The PDK used here is ASAP7 with modified .lib files: the timing, capacitance and power values were changed, while the .lef, .gds and wire RC files are unchanged. All results below are for the modified .lib, and differ from what the original PDK gives.

**src/rtl/rx_frame_assembler.sv**
```systemverilog
// rx_frame_assembler: collects five-byte instruction frames (op, a1, a2, b1, b2)
// from a byte stream. Frames with an illegal opcode are dropped, and partial
// frames that stall are discarded. Complete frames go to decode over
// valid/ready. One extra frame can wait in the assembly registers while the
// output slot is still occupied.
module rx_frame_assembler #(
   parameter logic [7:0] MAX_OP      = 8'h0F,
   parameter int         TIMEOUT_CYC = 1024,
   parameter int         CNT_W       = 16
) (
   input  logic             clk,
   input  logic             rst,
   input  logic [7:0]       in_data,
   input  logic             in_valid,
   output logic             in_ready,
   input  logic             alu_ready,
   output logic             rx_valid,
   output logic [7:0]       op,
   output logic [7:0]       a1,
   output logic [7:0]       a2,
   output logic [7:0]       b1,
   output logic [7:0]       b2,
   output logic             err_op,
   output logic             err_timeout,
   output logic [CNT_W-1:0] frames_out
);

   localparam int TMR_W = (TIMEOUT_CYC > 0) ? $clog2(TIMEOUT_CYC + 1) : 1;
   // The timer value seen on the last idle cycle before the limit is reached
   localparam logic [TMR_W-1:0] TMR_LAST = (TIMEOUT_CYC > 0) ? TMR_W'(TIMEOUT_CYC - 1) : '0;

   typedef enum logic [1:0] {IDLE, COLLECT, FULL} state_t;

   state_t           state;
   logic [2:0]       idx;
   logic             bad;
   logic [TMR_W-1:0] timer;
   logic [7:0]       f_op, f_a1, f_a2, f_b1, f_b2;
   logic             accept, xfer, slot_free;

   // in_ready depends on state alone so that upstream never sees a combinational path from valid/ready
   assign in_ready  = (state != FULL);
   assign accept    = in_valid && in_ready;
   assign xfer      = rx_valid && alu_ready;
   assign slot_free = !rx_valid || alu_ready;

   // Frame assembly FSM, output slot, error pulses and delivered-frame counter
   always_ff @(posedge clk) begin
      if (rst) begin
         state       <= IDLE;
         idx         <= '0;
         bad         <= 1'b0;
         timer       <= '0;
         f_op        <= '0;
         f_a1        <= '0;
         f_a2        <= '0;
         f_b1        <= '0;
         f_b2        <= '0;
         rx_valid    <= 1'b0;
         op          <= '0;
         a1          <= '0;
         a2          <= '0;
         b1          <= '0;
         b2          <= '0;
         err_op      <= 1'b0;
         err_timeout <= 1'b0;
         frames_out  <= '0;
      end else begin
         err_op      <= 1'b0;
         err_timeout <= 1'b0;
         // A transfer empties the slot unless a new frame loads below in the same cycle
         if (xfer) begin
            frames_out <= frames_out + 1'b1;
            rx_valid   <= 1'b0;
         end
         case (state)
            IDLE: begin
               idx   <= '0;
               timer <= '0;
               if (accept) begin
                  f_op  <= in_data;
                  bad   <= (in_data > MAX_OP);
                  idx   <= 3'd1;
                  state <= COLLECT;
               end
            end
            COLLECT: begin
               if (accept) begin
                  timer <= '0;
                  idx   <= idx + 3'd1;
                  case (idx)
                     3'd1:    f_a1 <= in_data;
                     3'd2:    f_a2 <= in_data;
                     3'd3:    f_b1 <= in_data;
                     default: f_b2 <= in_data;
                  endcase
                  if (idx == 3'd4) begin
                     idx <= '0;
                     if (bad) begin
                        // Illegal opcode: frame consumed, output slot left alone
                        err_op <= 1'b1;
                        state  <= IDLE;
                     end else if (slot_free) begin
                        // Slot is free or frees this cycle: bypass straight to outputs
                        op       <= f_op;
                        a1       <= f_a1;
                        a2       <= f_a2;
                        b1       <= f_b1;
                        b2       <= in_data;
                        rx_valid <= 1'b1;
                        state    <= IDLE;
                     end else begin
                        state <= FULL;
                     end
                  end
               end else if ((TIMEOUT_CYC != 0) && (timer == TMR_LAST)) begin
                  err_timeout <= 1'b1;
                  idx         <= '0;
                  timer       <= '0;
                  state       <= IDLE;
               end else begin
                  timer <= timer + 1'b1;
               end
            end
            FULL: begin
               // rx_valid is known high here, so alu_ready alone means a transfer
               if (alu_ready) begin
                  op       <= f_op;
                  a1       <= f_a1;
                  a2       <= f_a2;
                  b1       <= f_b1;
                  b2       <= f_b2;
                  rx_valid <= 1'b1;
                  state    <= IDLE;
               end
            end
            default: state <= IDLE;
         endcase
      end
   end

endmodule

```
**config.mk**
```make
export PLATFORM = asap7
export DESIGN_NAME = rx_frame_assembler
export DESIGN_NICKNAME = d
export VERILOG_FILES = /design/src/rtl/rx_frame_assembler.sv
export SDC_FILE = /design/constraint.sdc
export NUM_CORES = 1
export LEC_CHECK = 0
export BUFFER_PORTS_ARGS = -buffer_cell BUFx2_ASAP7_75t_R
export CAP_MARGIN = 15
export CORE_MARGIN = 0.5
export CORE_UTILIZATION = 60
export CORNER = TC
export DETAILED_ROUTE_END_ITERATION = 10
export GPL_ROUTABILITY_DRIVEN = 0
export PLACE_DENSITY = 0.91
export SETUP_SLACK_MARGIN = 20.0
export SLEW_MARGIN = 10
export SYNTH_ARGS = -nofsm -noshare
export SYNTH_HDL_FRONTEND = slang
export SYNTH_SLANG_ARGS = --single-unit
export TC_NLDM_LIB_FILES = /design/modified/asap7sc7p5t_AO_RVT_TT_nldm_211120.lib /design/modified/asap7sc7p5t_INVBUF_RVT_TT_nldm_220122.lib /design/modified/asap7sc7p5t_OA_RVT_TT_nldm_211120.lib /design/modified/asap7sc7p5t_SIMPLE_RVT_TT_nldm_211120.lib /design/modified/asap7sc7p5t_SEQ_RVT_TT_nldm_220123.lib
```
**constraint.sdc**
```tcl
# times in ps, capacitances in fF
create_clock -name clk -period 425 [get_ports clk]
set_input_delay 21.25 -clock clk [delete_from_list [all_inputs] [get_ports clk]]
set_output_delay 21.25 -clock clk [all_outputs]
set_load 5 [all_outputs]
```
**asap7_excerpts/config.mk**
```make
# Excerpt of asap7/config.mk
# A value set with ?= is a default, which the design's own settings replace.
export DONT_USE_CELLS          = *x1p*_ASAP7* *xp*_ASAP7*
export DONT_USE_CELLS          += SDF* ICG*
export IO_PLACER_H             ?= M4
export IO_PLACER_V             ?= M5
export MIN_ROUTING_LAYER       ?= M2
export MIN_CLK_ROUTING_LAYER   ?= M4
export MAX_ROUTING_LAYER       ?= M7
```
**asap7_excerpts/tech.lef**
```lef
# Excerpt of asap7/lef/asap7_tech_1x_201209.lef
LAYER M1
  TYPE ROUTING ;
  DIRECTION VERTICAL ;
  PITCH 0.036 ;
  WIDTH 0.018 ;
END M1
LAYER M2
  TYPE ROUTING ;
  DIRECTION HORIZONTAL ;
  WIDTH 0.018 ;
  PITCH 0.045 0.036 ;
END M2
LAYER M3
  TYPE ROUTING ;
  DIRECTION VERTICAL ;
  PITCH 0.036 ;
  WIDTH 0.018 ;
END M3
LAYER M4
  TYPE ROUTING ;
  DIRECTION HORIZONTAL ;
  PITCH 0.048 ;
  WIDTH 0.024 ;
END M4
LAYER M5
  TYPE ROUTING ;
  DIRECTION VERTICAL ;
  PITCH 0.048 ;
  WIDTH 0.024 ;
END M5
LAYER M6
  TYPE ROUTING ;
  DIRECTION HORIZONTAL ;
  PITCH 0.064 ;
  WIDTH 0.032 ;
END M6
LAYER M7
  TYPE ROUTING ;
  DIRECTION VERTICAL ;
  PITCH 0.064 ;
  WIDTH 0.032 ;
  TYPE ROUTING ;
  DIRECTION VERTICAL ;
END M7
# Excerpt of asap7/lef/asap7sc7p5t_28_R_1x_220121a.lef
SITE asap7sc7p5t
  CLASS CORE ;
  SIZE 0.054 BY 0.270 ;
END asap7sc7p5t
```
**asap7_excerpts/setRC.tcl**
```tcl
# Excerpt of asap7/setRC.tcl
# Resistance in kohm and capacitance in fF, per um of wire. Final timing uses extracted values instead.
set_layer_rc -layer M2 -resistance 4.62311E-02 -capacitance 1.84542E-01
set_layer_rc -layer M3 -resistance 3.63251E-02 -capacitance 1.53955E-01
set_layer_rc -layer M4 -resistance 2.03083E-02 -capacitance 1.89434E-01
set_layer_rc -layer M5 -resistance 1.93005E-02 -capacitance 1.71593E-01
set_layer_rc -layer M6 -resistance 1.18619E-02 -capacitance 1.76146E-01
set_layer_rc -layer M7 -resistance 1.25311E-02 -capacitance 1.47030E-01
set_wire_rc -signal -resistance 3.23151E-02 -capacitance 1.73323E-01
set_wire_rc -clock -resistance 5.13971E-02 -capacitance 1.44549E-01
```
**asap7_excerpts/modified/cells.lib**
```liberty
/* modified .lib: these are not the original PDK's values */
/* An excerpt, not the whole library; the values are the modified ones that the flow read. Cells:
   for some kinds of gate, the type with the most instances after synthesis (run 1). It also covers
   part of the worst setup path after layout (run 1). Delay tables are given for some arcs of that
   path, cut to the rows and columns near its slews and loads. Where several tables fit an arc's
   edges, the slowest sets its delay; tables that set no delay on this path are left out. The other
   tables are samples, cut to their first index points. Units and nominal conditions, the same in
   each file, are given once. Other cells, attributes and tables are omitted. */
/* /design/modified/asap7sc7p5t_AO_RVT_TT_nldm_211120.lib (modified) */
library (asap7sc7p5t_AO_RVT_TT_nldm_211120) {
  delay_model : table_lookup;
  capacitive_load_unit (1,ff);
  leakage_power_unit : "1pW";
  time_unit : "1ps";
  voltage_unit : "1V";
  nom_voltage : 0.7;
  lu_table_template (delay_template_7x7_x1) {
    variable_1 : input_net_transition;
    variable_2 : total_output_net_capacitance;
  }
  cell (AO21x1_ASAP7_75t_R) {
    area : 0.08748;
    leakage_power () {
      value : 157.733;
    }
    pin (Y) {
      direction : output;
      function : "(A1 * A2) + (B)";
      max_capacitance : 46.08;
    }
    pin (A1) {
      direction : input;
      capacitance : 0.45594;
      rise_capacitance : 0.45594;
      fall_capacitance : 0.448933;
    }
    pin (A2) {
      direction : input;
      capacitance : 0.467416;
      rise_capacitance : 0.467416;
      fall_capacitance : 0.46708;
    }
    pin (B) {
      direction : input;
      capacitance : 0.468004;
      rise_capacitance : 0.462898;
      fall_capacitance : 0.468004;
    }
  }
  cell (AO32x2_ASAP7_75t_R) {
    area : 0.13122;
    pin (Y) {
      direction : output;
      function : "(A1 * A2 * A3) + (B1 * B2)";
      max_capacitance : 92.16;
      timing () {
        related_pin : "B1";
        timing_sense : positive_unate;
        timing_type : combinational;
        when : "(A1 * A2 * !A3 * B2)";
        cell_rise (delay_template_7x7_x1) {
          index_1 ("80, 160");
          index_2 ("11.52, 23.04, 46.08");
          values ( \
            "78.6829, 103.726, 152.657", \
            "93.5531, 118.797, 167.899" \
          );
        }
      }
    }
    pin (A1) {
      direction : input;
      capacitance : 0.416887;
      rise_capacitance : 0.413222;
      fall_capacitance : 0.416887;
    }
    pin (A2) {
      direction : input;
      capacitance : 0.341658;
      rise_capacitance : 0.341658;
      fall_capacitance : 0.338999;
    }
    pin (A3) {
      direction : input;
      capacitance : 0.380476;
      rise_capacitance : 0.380476;
      fall_capacitance : 0.377683;
    }
    pin (B1) {
      direction : input;
      capacitance : 0.36446;
      rise_capacitance : 0.36446;
      fall_capacitance : 0.364428;
    }
    pin (B2) {
      direction : input;
      capacitance : 0.329102;
      rise_capacitance : 0.329102;
      fall_capacitance : 0.324903;
    }
  }
}
/* /design/modified/asap7sc7p5t_INVBUF_RVT_TT_nldm_220122.lib (modified) */
library (asap7sc7p5t_INVBUF_RVT_TT_nldm_211120) {
  lu_table_template (delay_template_7x7_x1) {
    variable_1 : input_net_transition;
    variable_2 : total_output_net_capacitance;
  }
  cell (BUFx2_ASAP7_75t_R) {
    area : 0.0729;
    leakage_power () {
      value : 115.962;
    }
    pin (Y) {
      direction : output;
      function : "A";
      max_capacitance : 92.16;
    }
    pin (A) {
      direction : input;
      capacitance : 0.45948;
      rise_capacitance : 0.45948;
      fall_capacitance : 0.459438;
    }
  }
  cell (BUFx3_ASAP7_75t_R) {
    area : 0.08748;
    pin (Y) {
      direction : output;
      function : "A";
      max_capacitance : 92.16;
      timing () {
        related_pin : "A";
        timing_sense : positive_unate;
        timing_type : combinational;
        cell_rise (delay_template_7x7_x1) {
          index_1 ("20, 40, 80");
          index_2 ("11.52, 23.04, 46.08");
          values ( \
            "35.4564, 51.1309, 82.2841", \
            "41.0326, 56.6903, 87.6947", \
            "48.412, 64.0988, 95.1745" \
          );
        }
      }
    }
    pin (A) {
      direction : input;
      capacitance : 0.541447;
      rise_capacitance : 0.541447;
      fall_capacitance : 0.541427;
    }
  }
  cell (INVx1_ASAP7_75t_R) {
    area : 0.04374;
    leakage_power () {
      value : 53.2052;
    }
    pin (Y) {
      direction : output;
      function : "!A";
      max_capacitance : 46.08;
    }
    pin (A) {
      direction : input;
      capacitance : 0.452547;
      rise_capacitance : 0.452547;
      fall_capacitance : 0.452342;
    }
  }
  cell (INVx2_ASAP7_75t_R) {
    area : 0.05832;
    pin (Y) {
      direction : output;
      function : "!A";
      max_capacitance : 92.16;
      timing () {
        related_pin : "A";
        timing_sense : negative_unate;
        timing_type : combinational;
        cell_rise (delay_template_7x7_x1) {
          index_1 ("20, 40");
          index_2 ("5.76, 11.52, 23.04");
          values ( \
            "19.3259, 29.865, 50.9394", \
            "25.8644, 36.8282, 57.8267" \
          );
        }
      }
    }
    pin (A) {
      direction : input;
      capacitance : 0.870751;
      rise_capacitance : 0.870751;
      fall_capacitance : 0.869875;
    }
  }
}
/* /design/modified/asap7sc7p5t_OA_RVT_TT_nldm_211120.lib (modified) */
library (asap7sc7p5t_OA_RVT_TT_nldm_211120) {
  lu_table_template (delay_template_7x7_x1) {
    variable_1 : input_net_transition;
    variable_2 : total_output_net_capacitance;
  }
  power_lut_template (power_template_7x7_x1) {
    variable_1 : input_transition_time;
    variable_2 : total_output_net_capacitance;
  }
  cell (OA211x2_ASAP7_75t_R) {
    area : 0.11664;
    leakage_power () {
      value : 202.811;
    }
    pin (Y) {
      direction : output;
      function : "(A1 * B * C) + (A2 * B * C)";
      max_capacitance : 92.16;
      timing () {
        related_pin : "A2";
        timing_sense : positive_unate;
        timing_type : combinational;
        cell_rise (delay_template_7x7_x1) {
          index_1 ("80, 160");
          index_2 ("1.44, 2.88, 5.76");
          values ( \
            "44.2409, 48.5744, 55.7293", \
            "54.8874, 59.3693, 66.6066" \
          );
        }
      }
      internal_power () {
        related_pin : "C";
        when : "(!A1 * A2 * B)";
        rise_power (power_template_7x7_x1) {
          index_1 ("5, 10");
          index_2 ("1.44, 2.88, 5.76");
          values ( \
            "0.142312, 0.146986, 0.152959", \
            "0.140821, 0.145601, 0.151984" \
          );
        }
      }
    }
    pin (A1) {
      direction : input;
      capacitance : 0.473449;
      rise_capacitance : 0.468629;
      fall_capacitance : 0.473449;
    }
    pin (A2) {
      direction : input;
      capacitance : 0.501401;
      rise_capacitance : 0.501151;
      fall_capacitance : 0.501401;
    }
    pin (B) {
      direction : input;
      capacitance : 0.381998;
      rise_capacitance : 0.381998;
      fall_capacitance : 0.375923;
    }
    pin (C) {
      direction : input;
      capacitance : 0.39232;
      rise_capacitance : 0.39232;
      fall_capacitance : 0.38398;
    }
  }
}
/* /design/modified/asap7sc7p5t_SIMPLE_RVT_TT_nldm_211120.lib (modified) */
library (asap7sc7p5t_SIMPLE_RVT_TT_nldm_211120) {
  lu_table_template (delay_template_7x7_x1) {
    variable_1 : input_net_transition;
    variable_2 : total_output_net_capacitance;
  }
  power_lut_template (power_template_7x7_x1) {
    variable_1 : input_transition_time;
    variable_2 : total_output_net_capacitance;
  }
  cell (AND2x2_ASAP7_75t_R) {
    area : 0.08748;
    pin (Y) {
      direction : output;
      function : "(A * B)";
      max_capacitance : 92.16;
      timing () {
        related_pin : "A";
        timing_sense : positive_unate;
        timing_type : combinational;
        cell_rise (delay_template_7x7_x1) {
          index_1 ("10, 20, 40, 80");
          index_2 ("5.76, 11.52, 23.04");
          values ( \
            "32.6082, 45.0472, 69.372", \
            "35.0556, 47.5047, 71.8321", \
            "39.2823, 51.7697, 76.1039", \
            "45.3393, 57.9005, 82.348" \
          );
        }
      }
    }
    pin (A) {
      direction : input;
      capacitance : 0.386661;
      rise_capacitance : 0.386661;
      fall_capacitance : 0.376082;
    }
    pin (B) {
      direction : input;
      capacitance : 0.421058;
      rise_capacitance : 0.42082;
      fall_capacitance : 0.421058;
    }
  }
  cell (AND3x1_ASAP7_75t_R) {
    area : 0.08748;
    leakage_power () {
      value : 98.7448;
    }
    pin (Y) {
      direction : output;
      function : "(A * B * C)";
      max_capacitance : 46.08;
    }
    pin (A) {
      direction : input;
      capacitance : 0.471804;
      rise_capacitance : 0.471282;
      fall_capacitance : 0.471804;
    }
    pin (B) {
      direction : input;
      capacitance : 0.442412;
      rise_capacitance : 0.442412;
      fall_capacitance : 0.432881;
    }
    pin (C) {
      direction : input;
      capacitance : 0.441832;
      rise_capacitance : 0.441832;
      fall_capacitance : 0.431422;
    }
  }
  cell (NAND2x1_ASAP7_75t_R) {
    area : 0.08748;
    leakage_power () {
      value : 94.8849;
    }
    pin (Y) {
      direction : output;
      function : "(!A) + (!B)";
      max_capacitance : 46.08;
      timing () {
        related_pin : "A";
        timing_sense : negative_unate;
        timing_type : combinational;
        cell_rise (delay_template_7x7_x1) {
          index_1 ("5, 10, 20");
          index_2 ("0.72, 1.44");
          values ( \
            "6.53757, 8.40502", \
            "7.61827, 9.54702", \
            "9.92294, 11.8153" \
          );
        }
      }
      internal_power () {
        related_pin : "B";
        rise_power (power_template_7x7_x1) {
          index_1 ("5, 10");
          index_2 ("0.72, 1.44");
          values ( \
            "0.124093, 0.129029", \
            "0.119211, 0.123078" \
          );
        }
      }
    }
    pin (A) {
      direction : input;
      capacitance : 0.792146;
      rise_capacitance : 0.792146;
      fall_capacitance : 0.763177;
    }
    pin (B) {
      direction : input;
      capacitance : 0.792265;
      rise_capacitance : 0.791074;
      fall_capacitance : 0.792265;
    }
  }
  cell (NOR2x1_ASAP7_75t_R) {
    area : 0.08748;
    leakage_power () {
      value : 70.574;
    }
    pin (Y) {
      direction : output;
      function : "(!A * !B)";
      max_capacitance : 46.08;
      timing () {
        related_pin : "A";
        timing_sense : negative_unate;
        timing_type : combinational;
        cell_rise (delay_template_7x7_x1) {
          index_1 ("5, 10, 20");
          index_2 ("0.72, 1.44, 2.88");
          values ( \
            "9.97086, 12.985, 18.923", \
            "11.5862, 14.6242, 20.593", \
            "14.151, 17.5314, 23.5323" \
          );
        }
      }
    }
    pin (A) {
      direction : input;
      capacitance : 0.931265;
      rise_capacitance : 0.896281;
      fall_capacitance : 0.931265;
    }
    pin (B) {
      direction : input;
      capacitance : 0.945977;
      rise_capacitance : 0.945977;
      fall_capacitance : 0.94368;
    }
  }
  cell (OR4x1_ASAP7_75t_R) {
    area : 0.10206;
    leakage_power () {
      value : 145.676;
    }
    pin (Y) {
      direction : output;
      function : "(A) + (B) + (C) + (D)";
      max_capacitance : 46.08;
      timing () {
        related_pin : "A";
        timing_sense : positive_unate;
        timing_type : combinational;
        cell_rise (delay_template_7x7_x1) {
          index_1 ("5, 10");
          index_2 ("0.72, 1.44");
          values ( \
            "9.85244, 12.0904", \
            "11.0897, 13.3171" \
          );
        }
      }
    }
    pin (A) {
      direction : input;
      capacitance : 0.500787;
      rise_capacitance : 0.500787;
      fall_capacitance : 0.497698;
    }
    pin (B) {
      direction : input;
      capacitance : 0.463558;
      rise_capacitance : 0.454502;
      fall_capacitance : 0.463558;
    }
    pin (C) {
      direction : input;
      capacitance : 0.460133;
      rise_capacitance : 0.451104;
      fall_capacitance : 0.460133;
    }
    pin (D) {
      direction : input;
      capacitance : 0.476475;
      rise_capacitance : 0.466025;
      fall_capacitance : 0.476475;
    }
  }
  cell (XNOR2x2_ASAP7_75t_R) {
    area : 0.16038;
    leakage_power () {
      value : 383.19;
    }
    pin (Y) {
      direction : output;
      function : "(A * B) + (!A * !B)";
      max_capacitance : 92.16;
      timing () {
        related_pin : "A";
        timing_sense : positive_unate;
        timing_type : combinational;
        when : "B";
        cell_rise (delay_template_7x7_x1) {
          index_1 ("5, 10, 20");
          index_2 ("1.44, 2.88, 5.76");
          values ( \
            "20.5566, 24.0258, 29.9835", \
            "21.6404, 25.1092, 31.0681", \
            "23.7508, 27.2081, 33.1448" \
          );
        }
      }
    }
    pin (A) {
      direction : input;
      capacitance : 0.700312;
      rise_capacitance : 0.697243;
      fall_capacitance : 0.700312;
    }
    pin (B) {
      direction : input;
      capacitance : 0.677051;
      rise_capacitance : 0.677051;
      fall_capacitance : 0.601754;
    }
  }
}
/* /design/modified/asap7sc7p5t_SEQ_RVT_TT_nldm_220123.lib (modified) */
library (asap7sc7p5t_SEQ_RVT_TT_nldm_220123) {
  lu_table_template (delay_template_7x7) {
    variable_1 : input_net_transition;
    variable_2 : total_output_net_capacitance;
  }
  power_lut_template (passive_power_template_7x1) {
    variable_1 : input_transition_time;
  }
  cell (DFFHQNx1_ASAP7_75t_R) {
    area : 0.2916;
    leakage_power () {
      value : 218.25;
    }
    pin (QN) {
      direction : output;
      function : "IQN";
      max_capacitance : 46.08;
      timing () {
        related_pin : "CLK";
        timing_sense : non_unate;
        timing_type : rising_edge;
        cell_fall (delay_template_7x7) {
          index_1 ("10, 20");
          index_2 ("1.44, 2.88, 5.76");
          values ( \
            "56.0322, 64.9309, 78.2275", \
            "59.5342, 68.4311, 81.731" \
          );
        }
      }
    }
    pin (CLK) {
      direction : input;
      capacitance : 0.34181;
      rise_capacitance : 0.341616;
      fall_capacitance : 0.34181;
      internal_power () {
        when : "(!D * !QN)";
        fall_power (passive_power_template_7x1) {
          index_1 ("5, 10, 20");
          values ( \
            "0.304134, 0.302315, 0.299188" \
          );
        }
      }
    }
    pin (D) {
      direction : input;
      capacitance : 0.402352;
      rise_capacitance : 0.402352;
      fall_capacitance : 0.400108;
    }
    ff (IQN,IQNN) {
      clocked_on : "CLK";
      next_state : "!D";
    }
  }
}
```
The following results are with the modified .lib, not the original.
* The excerpt's cells in the synthesized netlist (run 1) *
instances and area
  cell              count  total area (um^2)
  DFFHQNx1          116    33.826
  NAND2x1           95     8.311
  OA211x2           82     9.564
  INVx1             70     3.062
  BUFx2             27     1.968
  AND3x1            20     1.750
  OR4x1             16     1.633
  NOR2x1            14     1.225
  AND2x2            11     0.962
  XNOR2x2           8      1.283
  AO21x1            5      0.437
  BUFx3             5      0.437
  INVx2             1      0.058
  other types (14)  58     6.386
  total             528    70.903

* Cell delays on the worst setup path of the routed design (run 1) *
With extracted wires. A load is pins plus wire; the timer also models wire resistance, so a delay can differ from the table's value at that load.

launch
  kind = reg2reg
  launch clock arrival = 78.0 ps

arc by arc
  cell      pins     edges       wire delay to the input (ps)  slew at the input (ps)  load (fF)  arc delay (ps)  output arrival (ps)
  DFFHQNx1  CLK->QN  rise->fall  0.0                           12.4                    1.59       57.7            135.8
  INVx2     A->Y     fall->rise  0.1                           27.9                    6.97       24.0            159.9
  AND2x2    A->Y     rise->rise  0.2                           33.8                    14.92      55.3            215.4
  AO32x2    B1->Y    rise->rise  2.0                           80.2                    12.05      78.9            296.3
  BUFx3     A->Y     rise->rise  2.1                           68.5                    29.74      66.0            364.3
  OA211x2   A2->Y    rise->rise  9.6                           105.4                   0.60       45.0            418.9

at the end point
  data arrival time = 419.0 ps
  data required time = 487.8 ps
  setup slack = 68.8 ps

The following results are with the modified .lib, not the original.
==> results of run 1 <==
==> power by group through the flow <==
stage          clock network, mW  logic (mW)  registers, mW
2_1_floorplan                  0      0.0175          0.184
3_3_place_gp                   0      0.0217          0.185
3_5_place_dp                   0      0.0222          0.185
4_1_cts                    0.269      0.0241          0.180
5_1_grt                    0.281      0.0263          0.181
6_report                   0.267      0.0249          0.180
==> critical path: stages, from the launching register on <==
cell	delay, ps
DFFHQNx1_ASAP7_75t_R	58
INVx2_ASAP7_75t_R	24
AND2x2_ASAP7_75t_R	55
AO32x2_ASAP7_75t_R	79
BUFx3_ASAP7_75t_R	66
OA211x2_ASAP7_75t_R	45
==> cells in the mapped netlist <==
| cell type | number |
|---|---|
| AND4x1_ASAP7_75t_R | 1 |
| AO21x1_ASAP7_75t_R | 5 |
| AO32x1_ASAP7_75t_R | 1 |
| AO221x1_ASAP7_75t_R | 1 |
| AOI21x1_ASAP7_75t_R | 4 |
| AOI221x1_ASAP7_75t_R | 1 |
| NAND2x1_ASAP7_75t_R | 95 |
| DFFHQNx1_ASAP7_75t_R | 116 |
| OR2x2_ASAP7_75t_R | 7 |
| AOI211x1_ASAP7_75t_R | 2 |
| AND3x1_ASAP7_75t_R | 20 |
| BUFx3_ASAP7_75t_R | 5 |
| XNOR2x2_ASAP7_75t_R | 8 |
| BUFx2_ASAP7_75t_R | 27 |
| NOR2x1_ASAP7_75t_R | 14 |
| XOR2x2_ASAP7_75t_R | 2 |
| OA21x2_ASAP7_75t_R | 11 |
| OAI21x1_ASAP7_75t_R | 6 |
| AND2x2_ASAP7_75t_R | 11 |
| INVx1_ASAP7_75t_R | 70 |
| INVx2_ASAP7_75t_R | 1 |
| BUFx6f_ASAP7_75t_R | 3 |
| OR4x1_ASAP7_75t_R | 16 |
| OR5x1_ASAP7_75t_R | 4 |
| OR3x1_ASAP7_75t_R | 14 |
| AND5x1_ASAP7_75t_R | 1 |
| OA211x2_ASAP7_75t_R | 82 |
==> through the flow <==
| step | utilization, % | hold slack [ps] | area (sq um) | total power, mW |
|---|---|---|---|---|
| after floorplan | - | 33.6 | 70.9 | 0.202 |
| after global placement | 65.2 | 53.9 | 76.0 | 0.206 |
| after detailed placement | 65.2 | 54.8 | 76.0 | 0.207 |
| after CTS | 70.4 | 1.19 | 82.1 | 0.474 |
| after global routing | 70.6 | 1.53 | 82.3 | 0.488 |
| final | 70.6 | 6.14 | 82.3 | 0.473 |
==> how the worst max path moves through the flow <==
stage                                     start                 end  slack, ps  cells past startpoint
after floorplan           state[0]$_SDFFE_PP0P_  b2[0]$_SDFFE_PP0P_        172                      7
after global placement    state[1]$_SDFFE_PP0P_  a2[1]$_SDFFE_PP0P_         83                      5
after detailed placement  state[1]$_SDFFE_PP0P_  a2[6]$_SDFFE_PP0P_         77                      5
after CTS                 state[1]$_SDFFE_PP0P_  op[7]$_SDFFE_PP0P_         76                      5
after global routing      state[1]$_SDFFE_PP0P_  a2[1]$_SDFFE_PP0P_         56                      5
final                     state[1]$_SDFFE_PP0P_  op[7]$_SDFFE_PP0P_         69                      5
==> area by class of cell <==
| class | count | area (sq um) | area share, % |
|---|---|---|---|
| clock buffers | 25 | 4.59 | 5.58 |
| clock inverters | 7 | 0.467 | 0.567 |
| inverters | 71 | 3.13 | 3.81 |
| multi-input cells | 306 | 31.1 | 37.8 |
| flip-flops and latches | 116 | 33.8 | 41.1 |
| well taps | 80 | 2.33 | 2.83 |
| repair buffers | 92 | 6.82 | 8.29 |
==> routing by layer <==
layer | wire, microns | global-route usage, %
M5 | 38 | 3.43
M4 | 121 | 3.99
M6 | 0 | 0
M7 | 0 | 0
M3 | 613 | 21.8
M2 | 443 | 24.9
==> what timing repair did <==
action | CTS | global route
endpoints found under the hold margin | 54 | 7
gates resized for setup | 0 | 0
endpoints found under the setup margin | 0 | 0
hold buffers | 14 | 3
==> cells by family after synthesis <==
group	Yosys count	share of synthesized area [%]
simple gates	183	23.1
flops	116	47.7
compound gates	113	18.5
buf+inv	106	8.41
xor+xnor	10	2.26
==> metrics.md, run 1 <==
| Metric | Value |
|---|---|
| Number of flip-flops under the largest register name | `16` |
| Switch share | `26.8%` |
| Die ar. | `roughly 140 sq um` |
| Relative max-transition margin | `between 40% and 50%` |
| Most frequent cells in the layout | `DFFHQNx1_ASAP7_75t_R, NAND2x1_ASAP7_75t_R, BUFx2_ASAP7_75t_R` |
| Cell Int Power | `about 350 uW` |
| Netlist Area Pre-Place | `around 71 sq um` |
| Data arrival time of the worst path | `roughly 420 ps` |
| Setup ws final | `68.8 ps` |
| Post-route non-filler standard cell count | `697` |
| Number of synthesized register bits | `approximately 120` |
| CTS max path bufs | `2` |
| Setup crit start kind | `flop` |
| Leading cell type in the layout, fill and taps excluded | `DFFHQNx1_ASAP7_75t_R` |
| Combinational group share of total power | `under 10%` |
| PwrDens | `5740 nW/um^2` |
| Net Switching | `127 uW` |
| Warnings from Yosys | `1` |
| Share of the synthesized area in the top cell type | `47.7%` |
| Top area cells in the synthesized netlist | `DFFHQNx1_ASAP7_75t_R, OA211x2_ASAP7_75t_R, NAND2x1_ASAP7_75t_R` |
| Endpoint required time on the critical path | `488 ps` |
| CTS tree | `done` |
| Vias in the first global route | `between 4000 and 5000` |
| DPL Wire Length | `791 microns` |
| Fillcell total | `between 500 and 600` |
| Result of the run | `completed` |
| Proportion of synthesized chip area in sequential cells | `47.7%` |
| DRC violation total after the first TritonRoute iteration | `165` |
| Setup-violating endpoint count in the final report | `0` |
| Count of buffers inserted at the top-level ports | `71` |
| I/O pin cnt | `72` |
| Transition time at the pin with the least slew margin | `165 ps` |
| Max Clk Rate | `2810 MHz` |
| Number of antenna-violating nets in the routed design | `0` |
| Max-slew violation count | `0` |
| Beginning of the worst register-to-register path | `state[1]$_SDFFE_PP0P_` |
| H-tree levels | `4` |
| Hold_sp | `in_data[6]` |
| Layout cell share with drive strength beyond 1 | `between 30% and 40%` |
| Biggest registers after layout | `frames_out (16), timer (11)` |
| Largest net degree at the start of global routing | `64` |
| Routed via count | `4847` |
| Max cap viols | `0` |
| Setup Buffers After CTS | `0` |
| Reg2reg path depth | `5` |
| Number of instances in the placed design | `about 650` |
| Cells after Synth | `528` |
| Maximum vdd drop | `approximately 2900 uV` |
| Worst-path fanout max | `38` |
| First-pass GRT wire length | `~2000 microns` |
| Count of unique library cells instantiated by Yosys | `27` |
| Top reg by flops | `frames_out` |
| Static leakage | `86.5 nW` |
| Destination of the worst hold path | `f_a2[6]$_SDFFE_PP0P_` |
| RR Endpoint | `op[7]$_SDFFE_PP0P_` |
| Clock input transition at the sequential cells of the worst setup and hold paths | `13 ps` |
| Largest area contributor in the synthesized netlist | `DFFHQNx1_ASAP7_75t_R` |
| Worst hold-check path type | `input pin to flop` |
| Horizontal extent of the die | `11.9 microns` |
| Final Critical Period | `356 ps` |
| Global route total overflow | `0` |
| Setup repair after global routing missed its margin | `false` |
| TritonCTS buffer count | `17` |
| Remaining DRCs | `0` |
| Minimum setup slack among reg-to-reg paths | `69 ps` |
| Average wire length per cell after detail routing | `1.75 microns` |
| Final Skew | `4.50 ps` |
| Worst Hold Path Cells | `3` |
| Total routing usage reported by global routing | `11.0%` |
| Setup tns final | `0 ps` |
| Layout net count | `616` |
| Number of cell rows | `40` |
| Starting utilization of the core area | `60.8%` |
| First-pass iteration count of the detailed router | `4` |
| Die Height | `11.9 microns` |
| Number of diodes added for antenna fixing | `0` |
| Clk sinks | `116` |
| Source-to-sink clock delay at the later pin of the worst-skew pair | `78 ps` |
| Part of the power in the clock network | `56.6%` |
| Syn_area_per_cell | `roughly 0.13 sq um` |
| Buffer cell driving the clock tree root | `BUFx4_ASAP7_75t_R` |
| WL final | `1220 microns` |
| Core Footprint | `117 sq um` |
| Kind of end point of the critical path | `flop` |
| Final hold violation count | `0` |
| Routed via count divided by cell count | `6.95` |
| Synthesized Nets | `540` |
| Area overhead of the layout relative to synthesis | `16.1%` |
| Sequential cell fraction of total power | `38.2%` |
| Startpoint-to-endpoint class of the critical path | `flop to flop` |
| Final worst-path cycle share | `83.8%` |
| Setup slack at placement | `77.0 ps` |
(Power assumes the default switching activity.)
==> run 2: changes to the inputs <==
--- a/config.mk
+++ b/config.mk
@@ -8,11 +8,11 @@
 export BUFFER_PORTS_ARGS = -buffer_cell BUFx2_ASAP7_75t_R
 export CAP_MARGIN = 15
 export CORE_MARGIN = 0.5
-export CORE_UTILIZATION = 60
+export CORE_UTILIZATION = 58
 export CORNER = TC
 export DETAILED_ROUTE_END_ITERATION = 10
 export GPL_ROUTABILITY_DRIVEN = 0
-export PLACE_DENSITY = 0.91
+export PLACE_DENSITY = 0.88
 export SETUP_SLACK_MARGIN = 20.0
 export SLEW_MARGIN = 10
 export SYNTH_ARGS = -nofsm -noshare
==> constraint.sdc (replaced) <==
# times in ps, capacitances in fF
create_clock -name clk -period 360 [get_ports clk]
set_input_delay 18 -clock clk [delete_from_list [all_inputs] [get_ports clk]]
set_output_delay 18 -clock clk [all_outputs]
set_load 5 [all_outputs]
The following results are with the modified .lib, not the original.
==> metrics.md, run 2 (same netlist as run 1, synthesis figures left out) <==
| Metric | Value |
|---|---|
| Most frequent cells in the layout | `DFFHQNx1_ASAP7_75t_R, BUFx2_ASAP7_75t_R, NAND2x1_ASAP7_75t_R` |
| Number of flip-flops under the largest register name | `16` |
| Relative max-transition margin | `59.8%` |
| Sequential cell fraction of total power | `34.4%` |
| Setup ws final | `46.9 ps` |
| TritonCTS buffer count | `17` |
| Layout net count | `between 600 and 700` |
| Remaining DRCs | `0` |
| Horizontal extent of the die | `12.1 microns` |
| Number of antenna-violating nets in the routed design | `0` |
| Largest net degree at the start of global routing | `a little under 60` |
| I/O pin cnt | `72` |
| Max Clk Rate | `about 3200 MHz` |
| Beginning of the worst register-to-register path | `state[0]$_SDFFE_PP0P_` |
| Area overhead of the layout relative to synthesis | `18.9%` |
| Setup tns final | `0 ps` |
| Critical path's slowest cell | `AO32x2_ASAP7_75t_R` |
| Multi-input logic area | `31.1 sq um` |
| Vias in the first global route | `4654` |
| H-tree levels | `4` |
| Core Footprint | `119 sq um` |
| Endpoint required time on the critical path | `431 ps` |
| Worst Hold Path Cells | `5` |
| PwrDens | `7330 nW/um^2` |
| Final Critical Period | `313 ps` |
| Worst-path cell chain | `INVx1 > AND4x1 > AO32x2 > BUFx6f > NAND2x1 > OA211x2` |
| CTS max path bufs | `2` |
| Leading cell type in the layout, fill and taps excluded | `DFFHQNx1_ASAP7_75t_R` |
| Result of the run | `completed` |
| Transition time at the pin with the least slew margin | `129 ps` |
| Destination of the worst hold path | `state[0]$_SDFFE_PP0P_` |
| Routed M2 length | `459 microns` |
| Part of the power in the clock network | `60.6%` |
| Setup-violating endpoint count in the final report | `0` |
| DPL Wire Length | `795 microns` |
| Global route total overflow | `0` |
| Kind of cell with the highest combined delay on the critical path | `compound AO/OA/AOI/OAI gates` |
| Fillcell total | `528` |
| Static leakage | `89.2 nW` |
| Final hold violation count | `0` |
| Layout cell share with drive strength beyond 1 | `between 40% and 50%` |
| Buffer cell driving the clock tree root | `BUFx4_ASAP7_75t_R` |
| Cell Int Power | `between 400 and 500 uW` |
| Slowest stage delay, CP | `71 ps` |
| Worst hold-check path type | `input pin to flop` |
| Die Height | `12.1 microns` |
| RR Endpoint | `a1[6]$_SDFFE_PP0P_` |
| Setup slack at placement | `~53 ps` |
| Total Power Consumption | `618 uW` |
| Routed via count | `4959` |
| WL final | `1270 microns` |
| Kind of end point of the critical path | `flop` |
| CTS tree | `done` |
| M4 Wirelength | `121 microns` |
| Die ar. | `approximately 150 sq um` |
| Routed via count divided by cell count | `roughly 7` |
| Data arrival time of the worst path | `around 380 ps` |
| Area taken by flip-flops and latches | `~34 sq um` |
| M3 Routed Length | `636 microns` |
| Average wire length per cell after detail routing | `between 1.5 and 2 microns` |
| Combinational group share of total power | `roughly 5.0%` |
| Reg2reg path depth | `6` |
| Maximum vdd drop | `4270 uV` |
| Startpoint-to-endpoint class of the critical path | `flop to flop` |
| First-pass iteration count of the detailed router | `4` |
| Max-slew violation count | `0` |
| Top reg by flops | `frames_out` |
| Hold_sp | `in_valid` |
| Number of diodes added for antenna fixing | `0` |
| Final Skew | `4.56 ps` |
| Starting utilization of the core area | `59.6%` |
| Count of buffers inserted at the top-level ports | `71` |
| Total routing usage reported by global routing | `10.9%` |
| Source-to-sink clock delay at the later pin of the worst-skew pair | `80 ps` |
| Setup repair after global routing missed its margin | `false` |
| Net Switching | `158 uW` |
| Clock input transition at the sequential cells of the worst setup and hold paths | `between 10 and 15 ps` |
| Switch share | `25.6%` |
| Clk sinks | `116` |
| Max cap viols | `0` |
| Biggest registers after layout | `frames_out (16), timer (11)` |
| DRC violation total after the first TritonRoute iteration | `136` |
| First-pass GRT wire length | `roughly 2100 microns` |
| Minimum setup slack among reg-to-reg paths | `47 ps` |
| Setup crit start kind | `flop` |
| Final worst-path cycle share | `just under 90%` |
| Number of cell rows | `40` |
| Worst-path fanout max | `28` |
| Crit path buf inv count | `2` |
==> run 2: how the worst max path moves through the flow <==
stage	end	slack [ps]	start	depth (start not counted)
after floorplan	b2[0]$_SDFFE_PP0P_	107	state[0]$_SDFFE_PP0P_	7
after global placement	a1[2]$_SDFFE_PP0P_	61	state[0]$_SDFFE_PP0P_	5
after detailed placement	a1[4]$_SDFFE_PP0P_	53	state[0]$_SDFFE_PP0P_	5
after CTS	a1[4]$_SDFFE_PP0P_	54	state[0]$_SDFFE_PP0P_	6
after global routing	a1[4]$_SDFFE_PP0P_	41	state[0]$_SDFFE_PP0P_	6
final	a1[6]$_SDFFE_PP0P_	47	state[0]$_SDFFE_PP0P_	6
==> run 2: repair_timing <==
action	in CTS	in global routing
resized for setup	0	0
setup buffers	0	0
endpoints found under the hold margin	54	1
hold buffers	25	1
endpoints found under the setup margin	0	0
==> run 2: per-layer routing <==
metal / share of wire (%) / track usage, % / vias up
M2: 36 / 24.2 / 2619
M7: 0 / 0 / -
M4: 9.6 / 3.32 / 75
M6: 0 / 0 / 0
M1: - / - / 1949
M3: 50 / 21.7 / 316
M5: 3.8 / 4.07 / 0
==> run 2: cell type report <==
class	instances	area share (%)
inverters	71	3.72
clock buffers	26	6.66
well taps	80	2.77
multi-input cells	306	36.9
repair buffers	103	9.22
flip-flops and latches	116	40.1
clock inverters	6	0.554
==> run 2: tightest hold or removal path, delay by kind of cell <==
kind / cells / cell delay, ps
buffers and inverters: 2 / 37
AO/OA/AOI/OAI: 2 / 35
AND/OR/NAND/NOR: 1 / 7
==> run 2: stage by stage <==
stage	hold WS, ps	cells	cell area, sq um	util, %
2_1_floorplan	30.3	528	70.9	-
3_3_place_gp	49.0	650	76.3	64.1
3_5_place_dp	49.9	650	76.3	64.1
4_1_cts	0.301	707	84.2	70.8
5_1_grt	2.19	708	84.3	70.8
6_report	4.89	708	84.3	70.8
==> run 2: power groups by stage <==
stage	combinational [mW]	sequential [mW]	clock, mW
6_report	0.0308	0.213	0.374
5_1_grt	0.0323	0.213	0.389
4_1_cts	0.0303	0.213	0.376
3_5_place_dp	0.0261	0.218	0
3_3_place_gp	0.0255	0.218	0
2_1_floorplan	0.0207	0.218	0
==> run 3: changes to the inputs <==
--- a/config.mk
+++ b/config.mk
@@ -8,11 +8,12 @@
 export BUFFER_PORTS_ARGS = -buffer_cell BUFx2_ASAP7_75t_R
 export CAP_MARGIN = 15
 export CORE_MARGIN = 0.5
-export CORE_UTILIZATION = 58
+export CORE_UTILIZATION = 35
 export CORNER = TC
 export DETAILED_ROUTE_END_ITERATION = 10
 export GPL_ROUTABILITY_DRIVEN = 0
-export PLACE_DENSITY = 0.88
+export HOLD_SLACK_MARGIN = 5.0
+export PLACE_DENSITY = 0.62
 export SETUP_SLACK_MARGIN = 20.0
 export SLEW_MARGIN = 10
 export SYNTH_ARGS = -nofsm -noshare
The following results are with the modified .lib, not the original.
==> metrics.md, run 3 (same netlist as run 1, synthesis figures left out) <==
| Metric | Value |
|---|---|
| I/O pin cnt | `72` |
| Count of buffers inserted at the top-level ports | `a little over 70` |
| Startpoint of the worst setup timing path | `state[0]$_SDFFE_PP0P_` |
| CTS tree | `done` |
| Biggest registers after layout | `frames_out (16), timer (11)` |
| Cell Int Power | `436 uW` |
| Number of diodes added for antenna fixing | `0` |
| Number of instances in the placed design | `around 680` |
| Net Switching | `~170 uW` |
| Combinational group share of total power | `roughly 5.2%` |
| Routed via count | `4824` |
| Hold_sp | `in_data[6]` |
| Core Footprint | `199 sq um` |
| Relative max-transition margin | `about three fifths` |
| CTS max path bufs | `2` |
| Final Skew | `4.59 ps` |
| Setup-violating endpoint count in the final report | `0` |
| Setup tns final | `0 ps` |
| Largest net degree at the start of global routing | `45` |
| M4 Wirelength | `87 microns` |
| Top reg by flops | `frames_out` |
| Kind of end point of the critical path | `flop` |
| Part of the power in the clock network | `around 60%` |
| Die Height | `15.2 microns` |
| Hold buffer count at cts | `24` |
| Total routing usage reported by global routing | `7.38%` |
| Clk sinks | `116` |
| M3 Routed Length | `roughly 660 microns` |
| Final hold violation count | `0` |
| Setup repair after global routing missed its margin | `false` |
| First-pass iteration count of the detailed router | `3` |
| Worst hold-check path type | `input pin to flop` |
| Static leakage | `89.0 nW` |
| Post-detailed-placement cell area | `77.1 sq um` |
| Starting utilization of the core area | `roughly 36%` |
| Result of the run | `completed` |
| Final Critical Period | `308 ps` |
| Busiest layer in global routing | `M2` |
| Leading cell type in the layout, fill and taps excluded | `DFFHQNx1_ASAP7_75t_R` |
| Die ar. | `232 sq um` |
| Post-route non-filler standard cell count | `734` |
| Routed M2 length | `565 microns` |
| Switch share | `27.6%` |
| Utilization after layout | `42.7%` |
| M4 global-route usage | `between 2 and 3%` |
| Number of antenna-violating nets in the routed design | `0` |
| Vias in the first global route | `4508` |
| Post_cts resized | `0` |
| H-tree levels | `4` |
| Remaining DRCs | `0` |
| Average wire length per cell after detail routing | `1.83 microns` |
| Transition time at the pin with the least slew margin | `123 ps` |
| First-pass GRT wire length | `approximately 2200 microns` |
| Grt M2 use | `16.8%` |
| Max Clk Rate | `between 3000 and 4000 MHz` |
| Global route total overflow | `0` |
| Maximum vdd drop | `2290 uV` |
| Routed via count divided by cell count | `6.57` |
| Number of cell rows | `52` |
| Horizontal extent of the die | `15.2 microns` |
| Final worst-path cycle share | `85.5%` |
| Layout net count | `629` |
| Number of flip-flops under the largest register name | `16` |
| WL final | `approximately 1300 microns` |
| DRC violation total after the first TritonRoute iteration | `127` |
| Data arrival time of the worst path | `379 ps` |
| Source-to-sink clock delay at the later pin of the worst-skew pair | `~80 ps` |
| TritonCTS buffer count | `17` |
| Worst-path fanout max | `20` |
| Max-slew violation count | `0` |
| Final-layout worst hold slack | `slightly below 10 ps` |
| Cell area after layout | `84.8 sq um` |
| Setup crit start kind | `flop` |
| Area overhead of the layout relative to synthesis | `19.5%` |
| Beginning of the worst register-to-register path | `state[0]$_SDFFE_PP0P_` |
| Setup Buffers After CTS | `0` |
| Layout cell share with drive strength beyond 1 | `approximately two fifths` |
| Sequential cell fraction of total power | `35.3%` |
| Endpoint required time on the critical path | `about 430 ps` |
| Buffer cell driving the clock tree root | `BUFx4_ASAP7_75t_R` |
| Most frequent cells in the layout | `DFFHQNx1_ASAP7_75t_R, BUFx2_ASAP7_75t_R, NAND2x1_ASAP7_75t_R` |
| PwrDens | `7100 nW/um^2` |
| Fraction of M3 tracks used by global routing | `14.6%` |
| DPL Wire Length | `862 microns` |
| Clock input transition at the sequential cells of the worst setup and hold paths | `14 ps` |
| Fillcell total | `994` |
| Startpoint-to-endpoint class of the critical path | `flop to flop` |
| Max cap viols | `0` |
==> run 3: cell count changes in the layout (fill, tap and decap cells not counted) <==
cell	delta
INVx1_ASAP7_75t_R	+1
INVx6_ASAP7_75t_R	+4
BUFx6f_ASAP7_75t_R	-5
BUFx8_ASAP7_75t_R	-2
BUFx3_ASAP7_75t_R	+4
==> run 3: area by class of cell <==
class	instances	area, sq um	share of cell area, %
Inverter	71	3.13	3.70
Multi-Input combinational cell	306	31.1	36.7
Tap cell	104	3.03	3.58
Sequential cell	116	33.8	39.9
Clock inverter	11	0.977	1.15
Clock buffer	21	4.83	5.69
Timing Repair Buffer	105	7.83	9.24
==> run 3: per-stage QoR <==
stage          worst slack (ps)  total power, mW
2_1_floorplan               107            0.238
3_3_place_gp               55.9            0.244
3_5_place_dp               52.2            0.245
4_1_cts                    53.4            0.606
5_1_grt                    40.2            0.622
6_report                   52.3            0.602
==> run 3: metal layers <==
layer	up-vias	part of all wire [%]
M7	-	0
M6	0	0
M5	0	2.2
M4	54	6.5
M3	208	49
M2	2609	42
M1	1953	-
==> run 3: worst max-delay path, stage by stage, from the launching register on <==
cell,delay [ps]
DFFHQNx1_ASAP7_75t_R,69
INVx1_ASAP7_75t_R,24
AND4x1_ASAP7_75t_R,40
AO32x2_ASAP7_75t_R,68
BUFx3_ASAP7_75t_R,51
NAND2x1_ASAP7_75t_R,8
OA211x2_ASAP7_75t_R,35
==> run 3: worst paths after layout <==
check                                end  slack (ps)  cells after the start
setup / recovery      op[7]$_SDFFE_PP0P_          52                      6
hold / removal          bad$_SDFFE_PP0P_          10                      4
setup reg to reg      op[7]$_SDFFE_PP0P_          52                      6
hold reg to reg   err_timeout$_SDFF_PP0_          60                      1
==> run 3: power groups by stage <==
| stage | clock [mW] | sequential (mW) | combinational (mW) |
|---|---|---|---|
| after CTS | 0.362 | 0.213 | 0.0311 |
| after floorplan | 0 | 0.218 | 0.0207 |
| after detailed placement | 0 | 0.218 | 0.0267 |
| after global placement | 0 | 0.218 | 0.0263 |
| final | 0.358 | 0.213 | 0.0312 |
| after global routing | 0.376 | 0.213 | 0.0335 |
